--- config.mk ---
export PLATFORM = ihp-sg13g2
export DESIGN_NAME = alu_frame_ctrl
export DESIGN_NICKNAME = d
export VERILOG_FILES = /design/src/rtl/alu_pkg.sv /design/src/rtl/frame_timer.sv /design/src/rtl/alu_frame_ctrl.sv
export SDC_FILE = /design/constraint.sdc
export NUM_CORES = 1
export LEC_CHECK = 0
export BUFFER_PORTS_ARGS = -buffer_cell sg13g2_buf_4
export CORE_MARGIN = 22
export CORE_UTILIZATION = 51
export CTS_BUF_LIST = sg13g2_buf_8
export CTS_CLUSTER_SIZE = 8
export DETAILED_ROUTE_END_ITERATION = 12
export PLACE_DENSITY = 0.79
export SYNTH_ARGS = -nofsm -noshare
export SYNTH_HDL_FRONTEND = slang
export SYNTH_HIERARCHICAL = 1
export SYNTH_SLANG_ARGS = --single-unit
--- constraint.sdc ---
create_clock -name i_clk -period 1 [get_ports i_clk]
set_input_delay 0.05 -clock i_clk [delete_from_list [all_inputs] [get_ports i_clk]]
set_output_delay 0.05 -clock i_clk [all_outputs]
set_load 0.005 [all_outputs]
--- src/rtl/alu_pkg.sv ---
// Shared ALU opcode encodings, frame sequencer state type and opcode legality check.
package alu_pkg;

  localparam int OP_W = 6;

  localparam logic [OP_W-1:0] OP_ADD = 6'b100000;
  localparam logic [OP_W-1:0] OP_SUB = 6'b100010;
  localparam logic [OP_W-1:0] OP_AND = 6'b100100;
  localparam logic [OP_W-1:0] OP_OR  = 6'b100101;
  localparam logic [OP_W-1:0] OP_XOR = 6'b100110;
  localparam logic [OP_W-1:0] OP_SRA = 6'b000011;
  localparam logic [OP_W-1:0] OP_SRL = 6'b000010;
  localparam logic [OP_W-1:0] OP_NOR = 6'b100111;

  typedef enum logic [2:0] {
    ST_WAIT_OP,
    ST_WAIT_A,
    ST_WAIT_B,
    ST_EXEC,
    ST_SEND
  } frame_state_t;

  function automatic logic is_legal_op(input logic [OP_W-1:0] op);
    case (op)
      OP_ADD, OP_SUB, OP_AND, OP_OR, OP_XOR, OP_SRA, OP_SRL, OP_NOR: return 1'b1;
      default: return 1'b0;
    endcase
  endfunction

endpackage

--- src/rtl/frame_timer.sv ---
// Inter-byte idle counter; o_expire flags the cycle on which the idle limit is reached.
module frame_timer #(
  parameter int TIMEOUT_CYC = 50000,
  parameter int NB_TIMER    = 16
) (
  input  logic i_clk,
  input  logic i_reset,
  input  logic i_en,
  input  logic i_clr,
  output logic o_expire
);

  logic [NB_TIMER-1:0] count;

  // A clear in the same cycle (byte accepted) always beats expiry.
  assign o_expire = i_en & ~i_clr & (count == NB_TIMER'(TIMEOUT_CYC - 1));

  always_ff @(posedge i_clk or negedge i_reset) begin
    if (!i_reset) begin
      count <= '0;
    end else if (i_clr || !i_en || o_expire) begin
      count <= '0;
    end else begin
      count <= count + 1'b1;
    end
  end

endmodule

--- src/rtl/alu_frame_ctrl.sv ---
// Byte-stream front end for the ALU: parses opcode/A/B frames, loads the ALU atomically, returns the result.
module alu_frame_ctrl
  import alu_pkg::*;
#(
  parameter int NB_DATA     = 8,
  parameter int NB_OP       = 6,
  parameter int TIMEOUT_CYC = 50000,
  parameter int NB_TIMER    = 16
) (
  input  logic               i_clk,
  input  logic               i_reset,
  input  logic [NB_DATA-1:0] i_rx_data,
  input  logic               i_rx_valid,
  output logic               o_rx_ready,
  output logic [NB_DATA-1:0] o_alu_data_A,
  output logic [NB_DATA-1:0] o_alu_data_B,
  output logic [NB_OP-1:0]   o_alu_op,
  input  logic [NB_DATA-1:0] i_alu_result,
  output logic [NB_DATA-1:0] o_tx_data,
  output logic               o_tx_valid,
  input  logic               i_tx_ready,
  output logic               o_err_op,
  output logic               o_err_timeout,
  output logic [7:0]         o_frame_cnt
);

  frame_state_t state, state_next;
  logic         rx_ready, rx_ready_next;
  logic [NB_OP-1:0]   op_stage;
  logic [NB_DATA-1:0] a_stage;
  logic accept, op_legal, tx_fire, timer_en, timer_expire;

  assign accept   = i_rx_valid & rx_ready;
  assign op_legal = is_legal_op(i_rx_data[NB_OP-1:0]);
  assign tx_fire  = o_tx_valid & i_tx_ready;
  assign timer_en = (state == ST_WAIT_A) || (state == ST_WAIT_B);
  assign o_rx_ready = rx_ready;

  frame_timer #(
    .TIMEOUT_CYC (TIMEOUT_CYC),
    .NB_TIMER    (NB_TIMER)
  ) u_timer (
    .i_clk    (i_clk),
    .i_reset  (i_reset),
    .i_en     (timer_en),
    .i_clr    (accept),
    .o_expire (timer_expire)
  );

  always_ff @(posedge i_clk or negedge i_reset) begin
    if (!i_reset) begin
      state    <= ST_WAIT_OP;
      rx_ready <= 1'b0;
    end else begin
      state    <= state_next;
      rx_ready <= rx_ready_next;
    end
  end

  always_comb begin
    state_next = state;
    case (state)
      ST_WAIT_OP: if (accept && op_legal) state_next = ST_WAIT_A;
      ST_WAIT_A:  if (accept) state_next = ST_WAIT_B;
                  else if (timer_expire) state_next = ST_WAIT_OP;
      ST_WAIT_B:  if (accept) state_next = ST_EXEC;
                  else if (timer_expire) state_next = ST_WAIT_OP;
      ST_EXEC:    state_next = ST_SEND;
      ST_SEND:    if (tx_fire) state_next = ST_WAIT_OP;
      default:    state_next = ST_WAIT_OP;
    endcase
    // Ready is registered so it reads 0 while reset is held.
    rx_ready_next = (state_next == ST_WAIT_OP) || (state_next == ST_WAIT_A) ||
                    (state_next == ST_WAIT_B);
  end

  always_ff @(posedge i_clk or negedge i_reset) begin
    if (!i_reset) begin
      op_stage      <= '0;
      a_stage       <= '0;
      o_alu_op      <= '0;
      o_alu_data_A  <= '0;
      o_alu_data_B  <= '0;
      o_tx_data     <= '0;
      o_tx_valid    <= 1'b0;
      o_err_op      <= 1'b0;
      o_err_timeout <= 1'b0;
      o_frame_cnt   <= '0;
    end else begin
      o_err_op      <= accept && (state == ST_WAIT_OP) && !op_legal;
      o_err_timeout <= timer_expire;
      case (state)
        ST_WAIT_OP: if (accept && op_legal) op_stage <= i_rx_data[NB_OP-1:0];
        ST_WAIT_A:  if (accept) a_stage <= i_rx_data;
        ST_WAIT_B: begin
          if (accept) begin
            o_alu_op     <= op_stage;
            o_alu_data_A <= a_stage;
            o_alu_data_B <= i_rx_data;
          end
        end
        ST_EXEC: o_tx_data <= i_alu_result;
        ST_SEND: begin
          // Valid rises one cycle after capture; only then can a handshake occur.
          if (!o_tx_valid) begin
            o_tx_valid <= 1'b1;
          end else if (i_tx_ready) begin
            o_tx_valid  <= 1'b0;
            o_frame_cnt <= o_frame_cnt + 8'd1;
          end
        end
        default: ;
      endcase
    end
  end

endmodule
# Word level (Yosys, flattened, before mapping)
# Index checks and enable logic that the tools add are counted.
# W data, S select, Z words.
dict set report word_totals {
  regBits 75
  latch_bits 0
  mem_bits_rw 0
  rom_bits 0
  input_bits 20
  out_inout_bits 42
  memories 0
}
dict set report op_classes {
  n_addsub 2
  mul 0
  div 0
  magnitude_cmp 0
  n_eq_ne 15
  n_shift 0
  muxes 10
  bitwise 5
  reduce_logical 17
}
# cell n
set ops {}
lappend ops {{$eq A6 B6 Y1 const B} 6}
lappend ops {{$add A16 B1 Y16 const B} 1}
lappend ops {{$eq A16 B16 Y1 const B} 1}
lappend ops {{$mux W16} 1}
lappend ops {{$mux W3} 5}
lappend ops {{$pmux W3 S5} 1}
lappend ops {{$eq A6 B2 Y1 const B} 2}
lappend ops {{$eq A3 B2 Y1 const B} 3}
lappend ops {{$add A8 B1 Y8 const B} 1}
lappend ops {{$reduce_or A8 Y1} 1}
lappend ops {{$eq A3 B1 Y1 const B} 2}
lappend ops {{$logic_not A3 Y1} 2}
lappend ops {{$reduce_and A2 Y1} 3}
lappend ops {{$logic_or A1 B1 Y1} 5}
lappend ops {{$and A1 B1 Y1} 4}
lappend ops {{$eq A3 B3 Y1 const B} 1}
lappend ops {{$logic_and A1 B1 Y1} 3}
lappend ops {{$mux W1} 3}
lappend ops {{$reduce_and A3 Y1} 1}
lappend ops {{$logic_not A1 Y1} 2}
lappend ops {{$not A1 Y1} 1}

# Logic depth before layout (Yosys ltp)
# Gate-level depths: netlist (run 1).
dict set report logic_depth {
  word_depth 10
  mapped_depth 8
}

# By module
# The synthesis (run 1) kept the hierarchy.
# mod instances cells_each area_per_inst_um2 seq_area_each_um2
set by_module_without_submodules {}
lappend by_module_without_submodules {alu_frame_ctrl 1 160 4240.3 2890.3}
lappend by_module_without_submodules {frame_timer 1 86 1584.0 783.8}

# Worst setup path after synthesis (run 1)
# OpenSTA, ideal clock, no wires.
dict set report synth_path {
  kind {register to register}
  start {register u_timer.count[0]}
  end {register state[0]}
  setup_time_ns 0.124
  arrival_ns 0.891
  slack_ns -0.015
  stages_incl_launch_ff 7
  path_buffers 1
  synth_period_minus_slack_ns 1.015
  path_cell_list {dfrbpq_1 -> nand4_1 -> buf_4 -> nor4_2 -> and4_1 -> or3_1 -> a21oi_1}
}
dict set report synth_between {
  elab_chain_cells 5
  word_cells_on_any_way 6
}
# item line_no
set synth_lines {}
lappend synth_lines {{from (decl)} frame_timer.sv:13} ;# logic [NB_TIMER-1:0] count;
lappend synth_lines {{from (signal assigned)} frame_timer.sv:24} ;# count <= count + 1'b1;
lappend synth_lines {{$eq A16 B16 Y1 (*)} frame_timer.sv:16} ;# assign o_expire = i_en & ~i_clr & (count == NB_TIMER'(TIMEOUT_CYC - 1));
lappend synth_lines {{$and A1 B1 Y1 (*)} frame_timer.sv:16}
lappend synth_lines {{via timer_expire} alu_frame_ctrl.sv:31} ;# logic accept, op_legal, tx_fire, timer_en, timer_expire;
lappend synth_lines {{$mux W3 (*)} {alu_frame_ctrl.sv:65, alu_frame_ctrl.sv:67}}
lappend synth_lines {{$mux W3 (on tied branches)} {alu_frame_ctrl.sv:66, alu_frame_ctrl.sv:64}}
lappend synth_lines {{$pmux W3 S5 (*)} alu_frame_ctrl.sv:62} ;# case (state)
lappend synth_lines {{via state_next[0]} alu_frame_ctrl.sv:27} ;# frame_state_t state, state_next;
lappend synth_lines {{to (signal assigned)} alu_frame_ctrl.sv:55} ;# state <= state_next;
lappend synth_lines {{to (decl)} alu_frame_ctrl.sv:27}
# Mark *: on every way through the listed nets, which the timed path passes. The rest lies on a longest branch.
# A chain may end at the register's enable or synchronous reset.

# Final worst setup path (run 1)
dict set report layout_path {
  start {register u_timer.count[3]}
  end {register state[0]}
}
# The elaborated chain is that of the path after synthesis.

==> results of run 1 <==
-- cells in the final DEF, fill, tap and decap left out, types with 2 or more instances in the layout --
master	netlist	layout
sg13g2_nor2_1	12	12
sg13g2_buf_2	2	15
sg13g2_buf_8	1	24
sg13g2_and2_1	4	4
sg13g2_nor3_1	6	4
sg13g2_nand2_1	13	11
sg13g2_dfrbpq_2	0	6
sg13g2_a21oi_1	3	2
sg13g2_xnor2_1	17	17
sg13g2_buf_4	3	64
sg13g2_nor3_2	2	4
sg13g2_nand2b_1	3	2
sg13g2_xor2_1	6	6
sg13g2_nor4_2	3	8
sg13g2_or2_1	4	4
sg13g2_dfrbpq_1	75	69
sg13g2_mux2_1	40	40
sg13g2_inv_1	12	26
sg13g2_dlygate4sd3_1	0	3
sg13g2_nand4_1	7	7
sg13g2_nand3_1	4	4
sg13g2_mux2_2	2	2
sg13g2_nand2_2	1	3
sg13g2_buf_1	2	32
sg13g2_nor2_2	10	10
sg13g2_o21ai_1	3	3
-- area by class of cell --
type,instances,area [µm²],share of cell area
flip-flops and latches,75,3685,0.4740
inverters,12,67.13,0.008635
clock inverters,15,81.65,0.01050
repair buffers,121,1511,0.1944
clock buffers,17,401.0,0.05158
multi-input cells,150,2029,0.2609
-- power breakdown --
| group | switching (mW) | internal (mW) | total (mW) |
|---|---|---|---|
| Combinational | 0.748 | 1.42 | 2.17 |
| Sequential | 0.353 | 5.35 | 5.71 |
| Clock | 0.818 | 1.28 | 2.10 |
| Total | 1.92 | 8.05 | 9.97 |
-- stage by stage --
stage	instance area, µm²	setup WS [ps]	setup TNS, ps
3_3_place_gp	7040	-8.201	-24.65
4_1_cts	7533	1.551	0
2_1_floorplan	5826	11.70	0
5_1_grt	7775	-80.80	-561.3
3_5_place_dp	7040	-39.22	-147.6
6_report	7775	-1.448	-1.448
-- flip-flops by register name, summed over array words and instances (netlist names) --
signal         cells
o_tx_data          8
o_err_timeout      1
a_stage            8
u_timer/count     16
state              3
op_stage           6
o_tx_valid         1
o_frame_cnt        8
o_alu_data_B       8
o_rx_ready         1
o_alu_op           6
o_alu_data_A       8
o_err_op           1
-- worst register-to-register path, stage delays in order (launching register included) --
cell	delay, ps
sg13g2_dfrbpq_1	190
sg13g2_nand4_1	200
sg13g2_nor4_2	140
sg13g2_and4_1	200
sg13g2_or3_1	90
sg13g2_a21oi_1	50
-- cell families after synthesis --
group,Yosys count
flip-flops,75
XOR/XNOR,23
buffers and inverters,21
multiplexers,42
AND/OR/NAND/NOR,77
AO/OA/AOI/OAI,8
-- how the worst max path moves through the flow --
stage	cells after the start	startpoint	end
after floorplan	7	u_timer/count[1]	u_timer/count[11]
after global placement	6	i_rx_data[2]	op_stage[5]
after detailed placement	5	u_timer/count[0]	u_timer/count[11]
after CTS	5	u_timer/count[6]	state[0]
after global routing	5	u_timer/count[3]	state[0]
final	5	u_timer/count[3]	state[0]
-- routing by layer --
metal	vias up	global-route usage	part of all wire
Metal1	1180	-	-
Metal2	1015	0.1754	0.58
Metal3	55	0.09010	0.38
Metal4	0	0.002712	0.041
Metal5	-	0	0
-- repair_timing --
action                                 in CTS  in global routing
endpoints found under the hold margin       0                  3
gates resized for setup                     1                 22
hold buffers                                0                  3
setup buffers                               0                 10
setup endpoints to repair                   7                 29
pin swaps                                   2                 18
==> insert_results.sql, run 1 <==
INSERT INTO impl_metrics (metric_group, metric, value, unit) VALUES
('run_status', 'run_status', 'complete, but fails checks', ''),
('run_status', 'violations', 'fanout limit, setup timing', ''),
('clock_network', 'clock_latency_of_the_later_clocked_register_in_the_worst_skew_pair', '230', 'ps'),
('flow_run', 'count_of_max_cap_constraint_violations', '0', ''),
('global_routing', 'grt-ovfl-total', '0', ''),
('synthesis', 'post_synth_xor_area_fraction', '0.05732', ''),
('die', 'rows', '28', ''),
('power_and_ir_drop', 'cellLeakagePower', '285.3', 'nW'),
('drt', 'wl', '10500', 'µm'),
('die', 'num_tap_cells', '0', ''),
('synthesis', 'avgSynthCellArea', '23.68', 'µm²'),
('power_and_ir_drop', 'power.density_cell_area', '1283', 'nW/µm²'),
('synthesis', 'synth-main-ff-cell', 'sg13g2_dfrbpq_1', ''),
('setup_path', 'reg2reg_slack', '-1', 'ps'),
('drt', 'remaining_drc_errors', '0', ''),
('die', 'core_area', '11280', 'µm²'),
('synthesis', 'synth_compound_gate_area_share', '0.01402', ''),
('timing', 'grt_setup_unrepaired', 'true', ''),
('timing', 'layout_setup_ws', '-1.448', 'ps'),
('die', 'dieHeight', '150.9', 'µm'),
('die', 'design.die.area', '22760', 'µm²'),
('synthesis', 'synth.top_cells.by_area', 'sg13g2_dfrbpq_1 63%, sg13g2_mux2_1 12%, sg13g2_xnor2_1 4.2%', ''),
('cells_and_area', 'fillerInstances', '490', ''),
('timing', 'timing.max_slew.rel_slack', '0.9087', ''),
('clock_network', 'clkSlewWorstSetupHoldPaths', '30', 'ps'),
('timing', 'period_share', '1.001', ''),
('clock_network', 'cts_tree', 'built', ''),
('setup_path', 'endpoint_kind', 'flop', ''),
('drt', 'wire_per_inst', '26.91', 'µm'),
('synthesis', 'post-synth-top-area-fraction', '0.6308', ''),
('cells_and_area', 'final_layout_size_suffix_gt1_frac', '0.3590', ''),
('clock_network', 'clock_tree.root_cell', 'sg13g2_buf_8', ''),
('setup_path', 'slowest_stage', 'sg13g2_nand4_1', ''),
('timing', 'number_of_max_fanout_violations_in_the_final_report', '1', ''),
('timing', 'hold_violations', '0', ''),
('die', 'io-pin-count', '62', ''),
('setup_path', 'r2r_start', 'u_timer/count[3]', ''),
('timing', 'tightest_slew', '228.9', 'ps'),
('timing', 'max_slew_violation_total_from_the_final_report', '0', ''),
('global_routing', 'first_global_vias', '2406', ''),
('drt', 'drtAntennaViolNets', '0', ''),
('synthesis', 'syn_area', '5824', 'µm²'),
('setup_path', 'timing.rr.end', 'state[0]', ''),
('drt', 'drt_metal2_wl', '6042', 'µm'),
('synthesis', 'netlist_instances', '246', ''),
('global_routing', 'antenna_violations_before_repair', '0', ''),
('setup_path', 'timing.critical_path.cells', 'nand4_1 > nor4_2 > and4_1 > or3_1 > a21oi_1', ''),
('global_routing', 'total_grt_usage', '0.06431', ''),
('setup_path', 'timing.reg2reg.worst_path_depth', '5', ''),
('synthesis', 'post_synth_mux_area_share', '0.1315', ''),
('power_and_ir_drop', 'vdd_ir_drop_max', '13530', 'µV'),
('timing', 'report.final.setup_viol', '1', ''),
('power_and_ir_drop', 'design_power_total', '9.974', 'mW'),
('synthesis', 'synth_simple_gate_area_share', '0.1302', ''),
('drt', 'drt-vias-per-instance', '5.769', ''),
('setup_path', 'start_kind', 'flop', ''),
('cells_and_area', 'syn_to_final_growth', '33.49', '%'),
('drt', 'initialDrtViolationCount', '120', ''),
('placed_design', 'place_congestion', '0.4843', ''),
('min_path', 'timing.hold.worst.class', 'input port to flop', ''),
('cells_and_area', 'postLayoutCoreUtil', '0.6894', ''),
('synthesis', 'synth.distinct_cells', '30', ''),
('cells_and_area', 'finalNonFillerCells', '390', ''),
('timing', 'period_needed', '1001', 'ps'),
('setup_path', 'worst_ep_required_time', '1100', 'ps'),
('setup_path', 'arrival', '1100', 'ps'),
('drt', 'routed-via-count', '2250', ''),
('drt', 'detail_route.first_pass.iterations', '4', ''),
('timing', 'clock-skew-final', '9.429', 'ps'),
('clock_network', 'ctsHtreeMaxLevel', '4', ''),
('setup_path', 'worst-path-buf-inv', '0', '');
(Power assumes the default switching activity.)
==> run 2: changes to the inputs <==
--- a/config.mk
+++ b/config.mk
@@ -7,11 +7,10 @@
 export LEC_CHECK = 0
 export BUFFER_PORTS_ARGS = -buffer_cell sg13g2_buf_4
 export CORE_MARGIN = 22
-export CORE_UTILIZATION = 51
+export CORE_UTILIZATION = 40
 export CTS_BUF_LIST = sg13g2_buf_8
 export CTS_CLUSTER_SIZE = 8
 export DETAILED_ROUTE_END_ITERATION = 12
-export PLACE_DENSITY = 0.79
 export SYNTH_ARGS = -nofsm -noshare
 export SYNTH_HDL_FRONTEND = slang
 export SYNTH_HIERARCHICAL = 1
==> run 2 against run 1 <==
  * First-iteration DRC count shrank 17%
  * The run ends with fanout limit unresolved
  * Critical path type unchanged
  * Worst hold slack gained 5.4 ps
  * Power shrank 0.99%
==> insert_results.sql, run 2 (synthesis results as in run 1) <==
INSERT INTO impl_metrics (metric_group, metric, value, unit) VALUES
('setup_path', 'timing.reg2reg.worst_path_depth', '6', ''),
('die', 'rows', '31', ''),
('drt', 'wl', '9891', 'µm'),
('min_path', 'timing.hold.worst.class', 'input port to flop', ''),
('timing', 'tightest_slew', '203.1', 'ps'),
('clock_network', 'clock_tree.root_cell', 'sg13g2_buf_8', ''),
('clock_network', 'cts_tree', 'built', ''),
('setup_path', 'critical_path_peak_fanout', '6', ''),
('power_and_ir_drop', 'p_clk_frac', '0.212', ''),
('global_routing', 'antenna_violations_before_repair', '0', ''),
('placed_design', 'post_dp_hpwl', '7522', 'µm'),
('timing', 'report.final.setup_viol', '0', ''),
('setup_path', 'arrival', '1080', 'ps'),
('power_and_ir_drop', 'vdd_ir_drop_max', '17460', 'µV'),
('drt', 'initialDrtViolationCount', '100', ''),
('setup_path', 'criticalPathCategory', 'flop to flop', ''),
('timing', 'grt_setup_unrepaired', 'true', ''),
('min_path', 'min_path_cells', '2', ''),
('placed_design', 'io_buffer_count', '61', ''),
('timing', 'period_needed', '980.1', 'ps'),
('drt', 'wire_per_inst', '25.69', 'µm'),
('setup_path', 'start_kind', 'flop', ''),
('timing', 'max_slew_violation_total_from_the_final_report', '0', ''),
('cells_and_area', 'finish.net_count', '392', ''),
('run_status', 'run_status', 'complete, but fails checks', ''),
('cells_and_area', 'layout.cells.most_common_list', '70 x sg13g2_dfrbpq_1, 63 x sg13g2_buf_4, 40 x sg13g2_mux2_1', ''),
('cells_and_area', 'design_area', '7700', 'µm²'),
('clock_network', 'clock_path_buffers', '2', ''),
('cells_and_area', 'max_flop_register', 'u_timer/count', ''),
('die', 'num_tap_cells', '0', ''),
('cells_and_area', 'finalNonFillerCells', '385', ''),
('power_and_ir_drop', 'seq_power_share', '0.575', ''),
('power_and_ir_drop', 'design_power_total', '9.875', 'mW'),
('power_and_ir_drop', 'proportion_of_power_drawn_by_combinational_gates', '0.212', ''),
('clock_network', 'ctsHtreeMaxLevel', '4', ''),
('placed_design', 'place_congestion', '0.4935', ''),
('timing', 'max_freq', '1.020', 'GHz'),
('global_routing', 'first_global_vias', '2363', ''),
('timing', 'whs', '20.82', 'ps'),
('die', 'core_area', '14120', 'µm²'),
('cells_and_area', 'syn_to_final_growth', '32.21', '%'),
('global_routing', 'grt_pass1_wl', '15070', 'µm'),
('power_and_ir_drop', 'power.density_cell_area', '1282', 'nW/µm²'),
('die', 'die-width', '164.7', 'µm'),
('power_and_ir_drop', 'power.internal', '8.002', 'mW'),
('timing', 'clock-skew-final', '3.433', 'ps'),
('die', 'dieHeight', '164.7', 'µm'),
('timing', 'period_share', '0.9801', ''),
('drt', 'drt-vias-per-instance', '5.504', ''),
('global_routing', 'grt-ovfl-total', '0', ''),
('clock_network', 'clock_latency_of_the_later_clocked_register_in_the_worst_skew_pair', '220', 'ps'),
('cells_and_area', 'postLayoutCoreUtil', '0.5454', ''),
('setup_path', 'endpoint_kind', 'flop', ''),
('power_and_ir_drop', 'switchingPower', '1.873', 'mW'),
('flow_run', 'count_of_max_cap_constraint_violations', '0', ''),
('setup_path', 'worst_ep_required_time', '1100', 'ps'),
('cells_and_area', 'final_layout_size_suffix_gt1_frac', '0.3584', ''),
('placed_design', 'place_area', '7076', 'µm²'),
('run_status', 'violations', 'fanout limit', ''),
('timing', 'timing.max_slew.rel_slack', '0.9190', ''),
('drt', 'remaining_drc_errors', '0', ''),
('clock_network', 'clkSlewWorstSetupHoldPaths', '30', 'ps'),
('power_and_ir_drop', 'switching_share', '0.1896', ''),
('timing', 'number_of_max_fanout_violations_in_the_final_report', '1', ''),
('cells_and_area', 'antenna_cells_inserted', '0', ''),
('die', 'io-pin-count', '62', ''),
('cells_and_area', 'layout_commonest_cell', 'sg13g2_dfrbpq_1', ''),
('global_routing', 'largest_net_degree_at_the_start_of_global_routing', '17', ''),
('drt', 'detail_route.first_pass.iterations', '4', ''),
('die', 'design.die.area', '27110', 'µm²'),
('cells_and_area', 'largest_register_ff_count', '16', ''),
('power_and_ir_drop', 'cellLeakagePower', '456.8', 'nW'),
('clock_network', 'cts.sinks', '75', ''),
('drt', 'routed-via-count', '2119', ''),
('global_routing', 'total_grt_usage', '0.05124', ''),
('drt', 'drtAntennaViolNets', '0', ''),
('die', 'start_util', '0.4125', ''),
('timing', 'hold_violations', '0', ''),
('placed_design', 'placedCellCount', '351', ''),
('clock_network', 'cts-buffers-inserted', '17', '');
run 2: changes by cell type in the layout (fill, tap and decap cells not counted), sizes merged:
cell and change:
buf -2, dlygate4sd3 -3
run 2: routing by layer:
layer,share of wire,routed length (µm),vias up,GRT usage
Metal3,0.43,4288,18,0.07940
Metal2,0.55,5426,930,0.1318
Metal5,0,0,-,0
Metal4,0.018,175,0,0
Metal1,-,-,1171,-
run 2: worst paths after layout:
check,from,end,slack (ps)
max in group asynchronous,i_reset,u_timer/count[6],490
min,i_alu_result[5],o_tx_data[5],20
max reg2reg,state[0],state[0],20
min reg2reg,op_stage[3],op_stage[3],270
max,state[0],state[0],20
min in group asynchronous,i_reset,o_rx_ready,30
run 2: layout make-up:
type                       count  area [µm²]
clock buffer                  17       401.0
clock inverter                15       81.65
fill                         760        6418
inverter                      12       65.32
multi-input combinational    150        2047
sequential                    75        3683
timing repair buffer         116        1422
run 2: timing repair:
item	in CTS	in global routing
pin swaps	3	17
setup endpoints to repair	9	38
hold buffers	0	0
setup buffers	0	2
gates resized for setup	4	19
run 2: power by group through the flow:
stage / combinational (mW) / clock, mW / sequential, mW
floorplan: 0.957 / 0 / 5.66
global placement: 2.08 / 0 / 5.70
detailed placement: 2.10 / 0 / 5.72
CTS: 2.13 / 2.15 / 5.69
global route: 2.28 / 2.26 / 5.76
finish: 2.10 / 2.10 / 5.68
run 2: critical path, cell delays in order (launching register included):
cell	delay, ps
sg13g2_dfrbpq_2	200
sg13g2_nand2b_1	130
sg13g2_a21oi_2	100
sg13g2_buf_1	90
sg13g2_and4_1	180
sg13g2_or3_1	100
sg13g2_a21oi_1	60
run 2: metrics by stage:
| step | TNS (ps) | setup slack (ps) |
|---|---|---|
| 6_report | 0 | 19.94 |
| 5_1_grt | -569.8 | -65.20 |
| 3_5_place_dp | -25.41 | -13.00 |
| 3_3_place_gp | 0 | 0.2420 |
| 4_1_cts | 0 | 3.628 |
| 2_1_floorplan | 0 | 11.70 |
==> run 3: changes to the inputs <==
--- a/config.mk
+++ b/config.mk
@@ -13,5 +13,4 @@
 export DETAILED_ROUTE_END_ITERATION = 12
 export SYNTH_ARGS = -nofsm -noshare
 export SYNTH_HDL_FRONTEND = slang
-export SYNTH_HIERARCHICAL = 1
 export SYNTH_SLANG_ARGS = --single-unit
==> run 3 against run 2 <==
  * Critical path depth is 1 lower
  * Sequential power is essentially flat
  * Final area increased by 1.2%
  * Wire length is 1.7% higher
  * Worst hold slack worse by 1.3 ps
  * Critical endpoint is now u_timer.count[10]
  * Die area decreased by 1.6%
  * The flow finishes with violations (fanout limit, setup timing)
  * Register-to-register slack worse by 30 ps
  * Global-route usage is 0.21 points higher
  * Cell count up 4.4%
  * Largest cell class unchanged
  * Area after synthesis decreased by 2.1%
  * Clock power hardly changed
  * Power up 0.15%
==> insert_results.sql, run 3 <==
INSERT INTO impl_metrics (metric_group, metric, value, unit) VALUES
('clock_network', 'ctsHtreeMaxLevel', '4', ''),
('timing', 'timing.max_slew.rel_slack', '0.9127', ''),
('min_path', 'worstHoldStart', 'i_alu_result[2]', ''),
('synthesis', 'synth.top_cells.by_area', 'sg13g2_dfrbpq_1 64%, sg13g2_mux2_1 14%, sg13g2_xnor2_1 3.8%', ''),
('synthesis', 'avgSynthCellArea', '23.17', 'µm²'),
('placed_design', 'place_congestion', '0.5126', ''),
('cells_and_area', 'layout_commonest_cell', 'sg13g2_dfrbpq_1', ''),
('cells_and_area', 'design_area', '7789', 'µm²'),
('setup_path', 'timing.rr.end', 'u_timer.count[10]', ''),
('cells_and_area', 'final_layout_size_suffix_gt1_frac', '0.3085', ''),
('min_path', 'min_delay_worst_endpoint', 'o_tx_data[2]', ''),
('synthesis', 'ff_latch_count_synth', '75', ''),
('global_routing', 'largest_net_degree_at_the_start_of_global_routing', '17', ''),
('timing', 'grt_setup_unrepaired', 'true', ''),
('setup_path', 'timing.reg2reg.worst_path_depth', '5', ''),
('clock_network', 'clock_tree.root_cell', 'sg13g2_buf_8', ''),
('drt', 'remaining_drc_errors', '0', ''),
('timing', 'tightest_slew', '218.9', 'ps'),
('synthesis', 'syn_area', '5701', 'µm²'),
('die', 'num_tap_cells', '0', ''),
('cells_and_area', 'postLayoutCoreUtil', '0.5584', ''),
('timing', 'clock-skew-final', '3.979', 'ps'),
('cells_and_area', 'finish.net_count', '409', ''),
('timing', 'period_share', '1.008', ''),
('timing', 'report.final.setup_viol', '2', ''),
('power_and_ir_drop', 'vdd_ir_drop_max', '13920', 'µV'),
('die', 'rows', '31', ''),
('clock_network', 'cts-buffers-inserted', '17', ''),
('die', 'dieHeight', '163.4', 'µm'),
('setup_path', 'critical_path_peak_fanout', '6', ''),
('clock_network', 'clkSlewWorstSetupHoldPaths', '30', 'ps'),
('placed_design', 'post_dp_hpwl', '7535', 'µm'),
('power_and_ir_drop', 'cellLeakagePower', '443.7', 'nW'),
('placed_design', 'io_buffer_count', '61', ''),
('die', 'die-width', '163.4', 'µm'),
('die', 'io-pin-count', '62', ''),
('timing', 'period_needed', '1008', 'ps'),
('cells_and_area', 'finalNonFillerCells', '402', ''),
('synthesis', 'synth_fp_nets', '266', ''),
('timing', 'hold_violations', '0', ''),
('timing', 'number_of_max_fanout_violations_in_the_final_report', '1', ''),
('run_status', 'violations', 'fanout limit, setup timing', ''),
('synthesis', 'post-synth-top-area-fraction', '0.6445', ''),
('setup_path', 'start_kind', 'flop', ''),
('die', 'core_area', '13950', 'µm²'),
('timing', 'max_freq', '0.9916', 'GHz'),
('drt', 'routed-via-count', '2201', ''),
('run_status', 'run_status', 'complete, but fails checks', ''),
('clock_network', 'cts_tree', 'built', ''),
('global_routing', 'total_grt_usage', '0.05329', ''),
('die', 'design.die.area', '26690', 'µm²'),
('flow_run', 'count_of_max_cap_constraint_violations', '0', ''),
('synthesis', 'yosysMostFrequentCell', 'sg13g2_dfrbpq_1', ''),
('global_routing', 'grt_pass1_wl', '15670', 'µm'),
('die', 'start_util', '0.4087', ''),
('setup_path', 'arrival', '1110', 'ps'),
('timing', 'layout_setup_ws', '-8.437', 'ps'),
('setup_path', 'reg2reg_slack', '-8', 'ps'),
('min_path', 'timing.hold.worst.class', 'input port to flop', ''),
('cells_and_area', 'syn_to_final_growth', '36.63', '%'),
('placed_design', 'placedCellCount', '356', ''),
('global_routing', 'first_global_vias', '2461', ''),
('synthesis', 'synth_top_cells_by_count', '75 x sg13g2_dfrbpq_1, 43 x sg13g2_mux2_1, 24 x sg13g2_nor2_1', ''),
('drt', 'wl', '10060', 'µm'),
('global_routing', 'grt-ovfl-total', '0', ''),
('synthesis', 'synth.distinct_cells', '24', ''),
('drt', 'drtAntennaViolNets', '0', ''),
('synthesis', 'yosys.area.top_type', 'sg13g2_dfrbpq_1', ''),
('drt', 'drt-vias-per-instance', '5.475', ''),
('cells_and_area', 'antenna_cells_inserted', '0', ''),
('cells_and_area', 'layout.cells.most_common_list', '68 x sg13g2_dfrbpq_1, 66 x sg13g2_buf_4, 46 x sg13g2_buf_1', ''),
('setup_path', 'worst_ep_required_time', '1110', 'ps'),
('synthesis', 'netlist_instances', '246', ''),
('drt', 'wire_per_inst', '25.01', 'µm'),
('global_routing', 'antenna_violations_before_repair', '0', ''),
('min_path', 'min_path_cells', '2', ''),
('timing', 'max_slew_violation_total_from_the_final_report', '0', ''),
('cells_and_area', 'largest_register_ff_count', '16', ''),
('drt', 'detail_route.first_pass.iterations', '4', ''),
('power_and_ir_drop', 'power.density_cell_area', '1270', 'nW/µm²'),
('clock_network', 'clock_latency_of_the_later_clocked_register_in_the_worst_skew_pair', '230', 'ps'),
('setup_path', 'criticalPathCategory', 'flop to flop', ''),
('setup_path', 'endpoint_kind', 'flop', ''),
('setup_path', 'r2r_start', 'u_timer.count[4]', ''),
('clock_network', 'cts.sinks', '75', ''),
('synthesis', 'synth-main-ff-cell', 'sg13g2_dfrbpq_1', ''),
('placed_design', 'place_area', '7007', 'µm²'),
('synthesis', 'synthesis.yosys.warnings', '1', ''),
('synthesis', 'synth-seq-area-share', '0.6445', ''),
('cells_and_area', 'max_flop_register', 'u_timer.count', ''),
('drt', 'initialDrtViolationCount', '107', ''),
('timing', 'fin_tns_setup', '-11.28', 'ps'),
('clock_network', 'clock_path_buffers', '2', '');
run 3: cell types whose count changed after synthesis, moves of 3 or more:
| cell | delta |
|---|---|
| sg13g2_nor2_1 | +12 |
| sg13g2_nor2_2 | -10 |
| sg13g2_inv_1 | -5 |
| sg13g2_or2_1 | -4 |
| sg13g2_and2_1 | +3 |
| sg13g2_mux2_1 | +3 |
| sg13g2_nand3_1 | +3 |
| sg13g2_nor4_2 | -3 |
run 3: cell families (layout without fill, tap and decap cells):
logic type             Yosys count  in the layout  synth area share
buffers and inverters           16            172           0.02164
multiplexers                    43             43            0.1369
AO/OA/AOI/OAI                    9              9           0.01591
AND/OR/NAND/NOR                 80             80            0.1225
XOR/XNOR                        23             23           0.05856
flip-flops                      75             75            0.6445
run 3: cell type report:
| type | count | area [µm²] |
|---|---|---|
| Inverter | 7 | 38.10 |
| Multi-Input combinational cell | 155 | 2012 |
| Fill cell | 720 | 6160 |
| Timing Repair Buffer | 133 | 1569 |
| Sequential cell | 75 | 3687 |
| Clock inverter | 15 | 81.65 |
| Clock buffer | 17 | 401.0 |
run 3: power breakdown:
part           internal [mW]  total, mW  switching [mW]
sequential              5.36       5.70           0.339
combinational           1.39       2.09           0.702
clock                   1.28       2.10           0.821
total                   8.03       9.89            1.86
run 3: metrics by stage:
| step | setup WS, ps | hold slack, ps | total power [mW] |
|---|---|---|---|
| after global placement | -16.32 | 244.5 | 7.708 |
| after CTS | -15.26 | 0.5675 | 9.914 |
| after global routing | -125.5 | 0.8956 | 10.34 |
| after floorplan | -103.3 | 147.0 | 6.506 |
| after detailed placement | -31.56 | 247.5 | 7.746 |
| final | -8.437 | 19.48 | 9.890 |
run 3: per-layer routing:
layer,global-route usage,routed length (µm)
Metal5,0,0
Metal4,0,7
Metal3,0.09103,4686
Metal2,0.1260,5360
run 3: worst max-delay path by stage:
stage,from,end,depth (start not counted)
after floorplan,u_timer.count[1],u_timer.count[14],6
after global placement,u_timer.count[2],u_timer.count[9],5
after detailed placement,u_timer.count[3],u_timer.count[12],5
after CTS,u_timer.count[0],u_timer.count[1],5
after global routing,u_timer.count[4],u_timer.count[15],5
final,u_timer.count[4],u_timer.count[10],5
run 3: critical path, stage by stage (launching register included):
cell	delay [ps]
sg13g2_dfrbpq_1	200
sg13g2_nand4_1	210
sg13g2_buf_2	170
sg13g2_nor3_1	120
sg13g2_xnor2_1	140
sg13g2_nor2_2	60
run 3: repair_timing:
item	CTS	global route
setup buffers	3	7
gates resized for setup	13	17
pin swaps	5	19
endpoints found under the hold margin	0	4
setup endpoints to repair	40	60
hold buffers	0	4
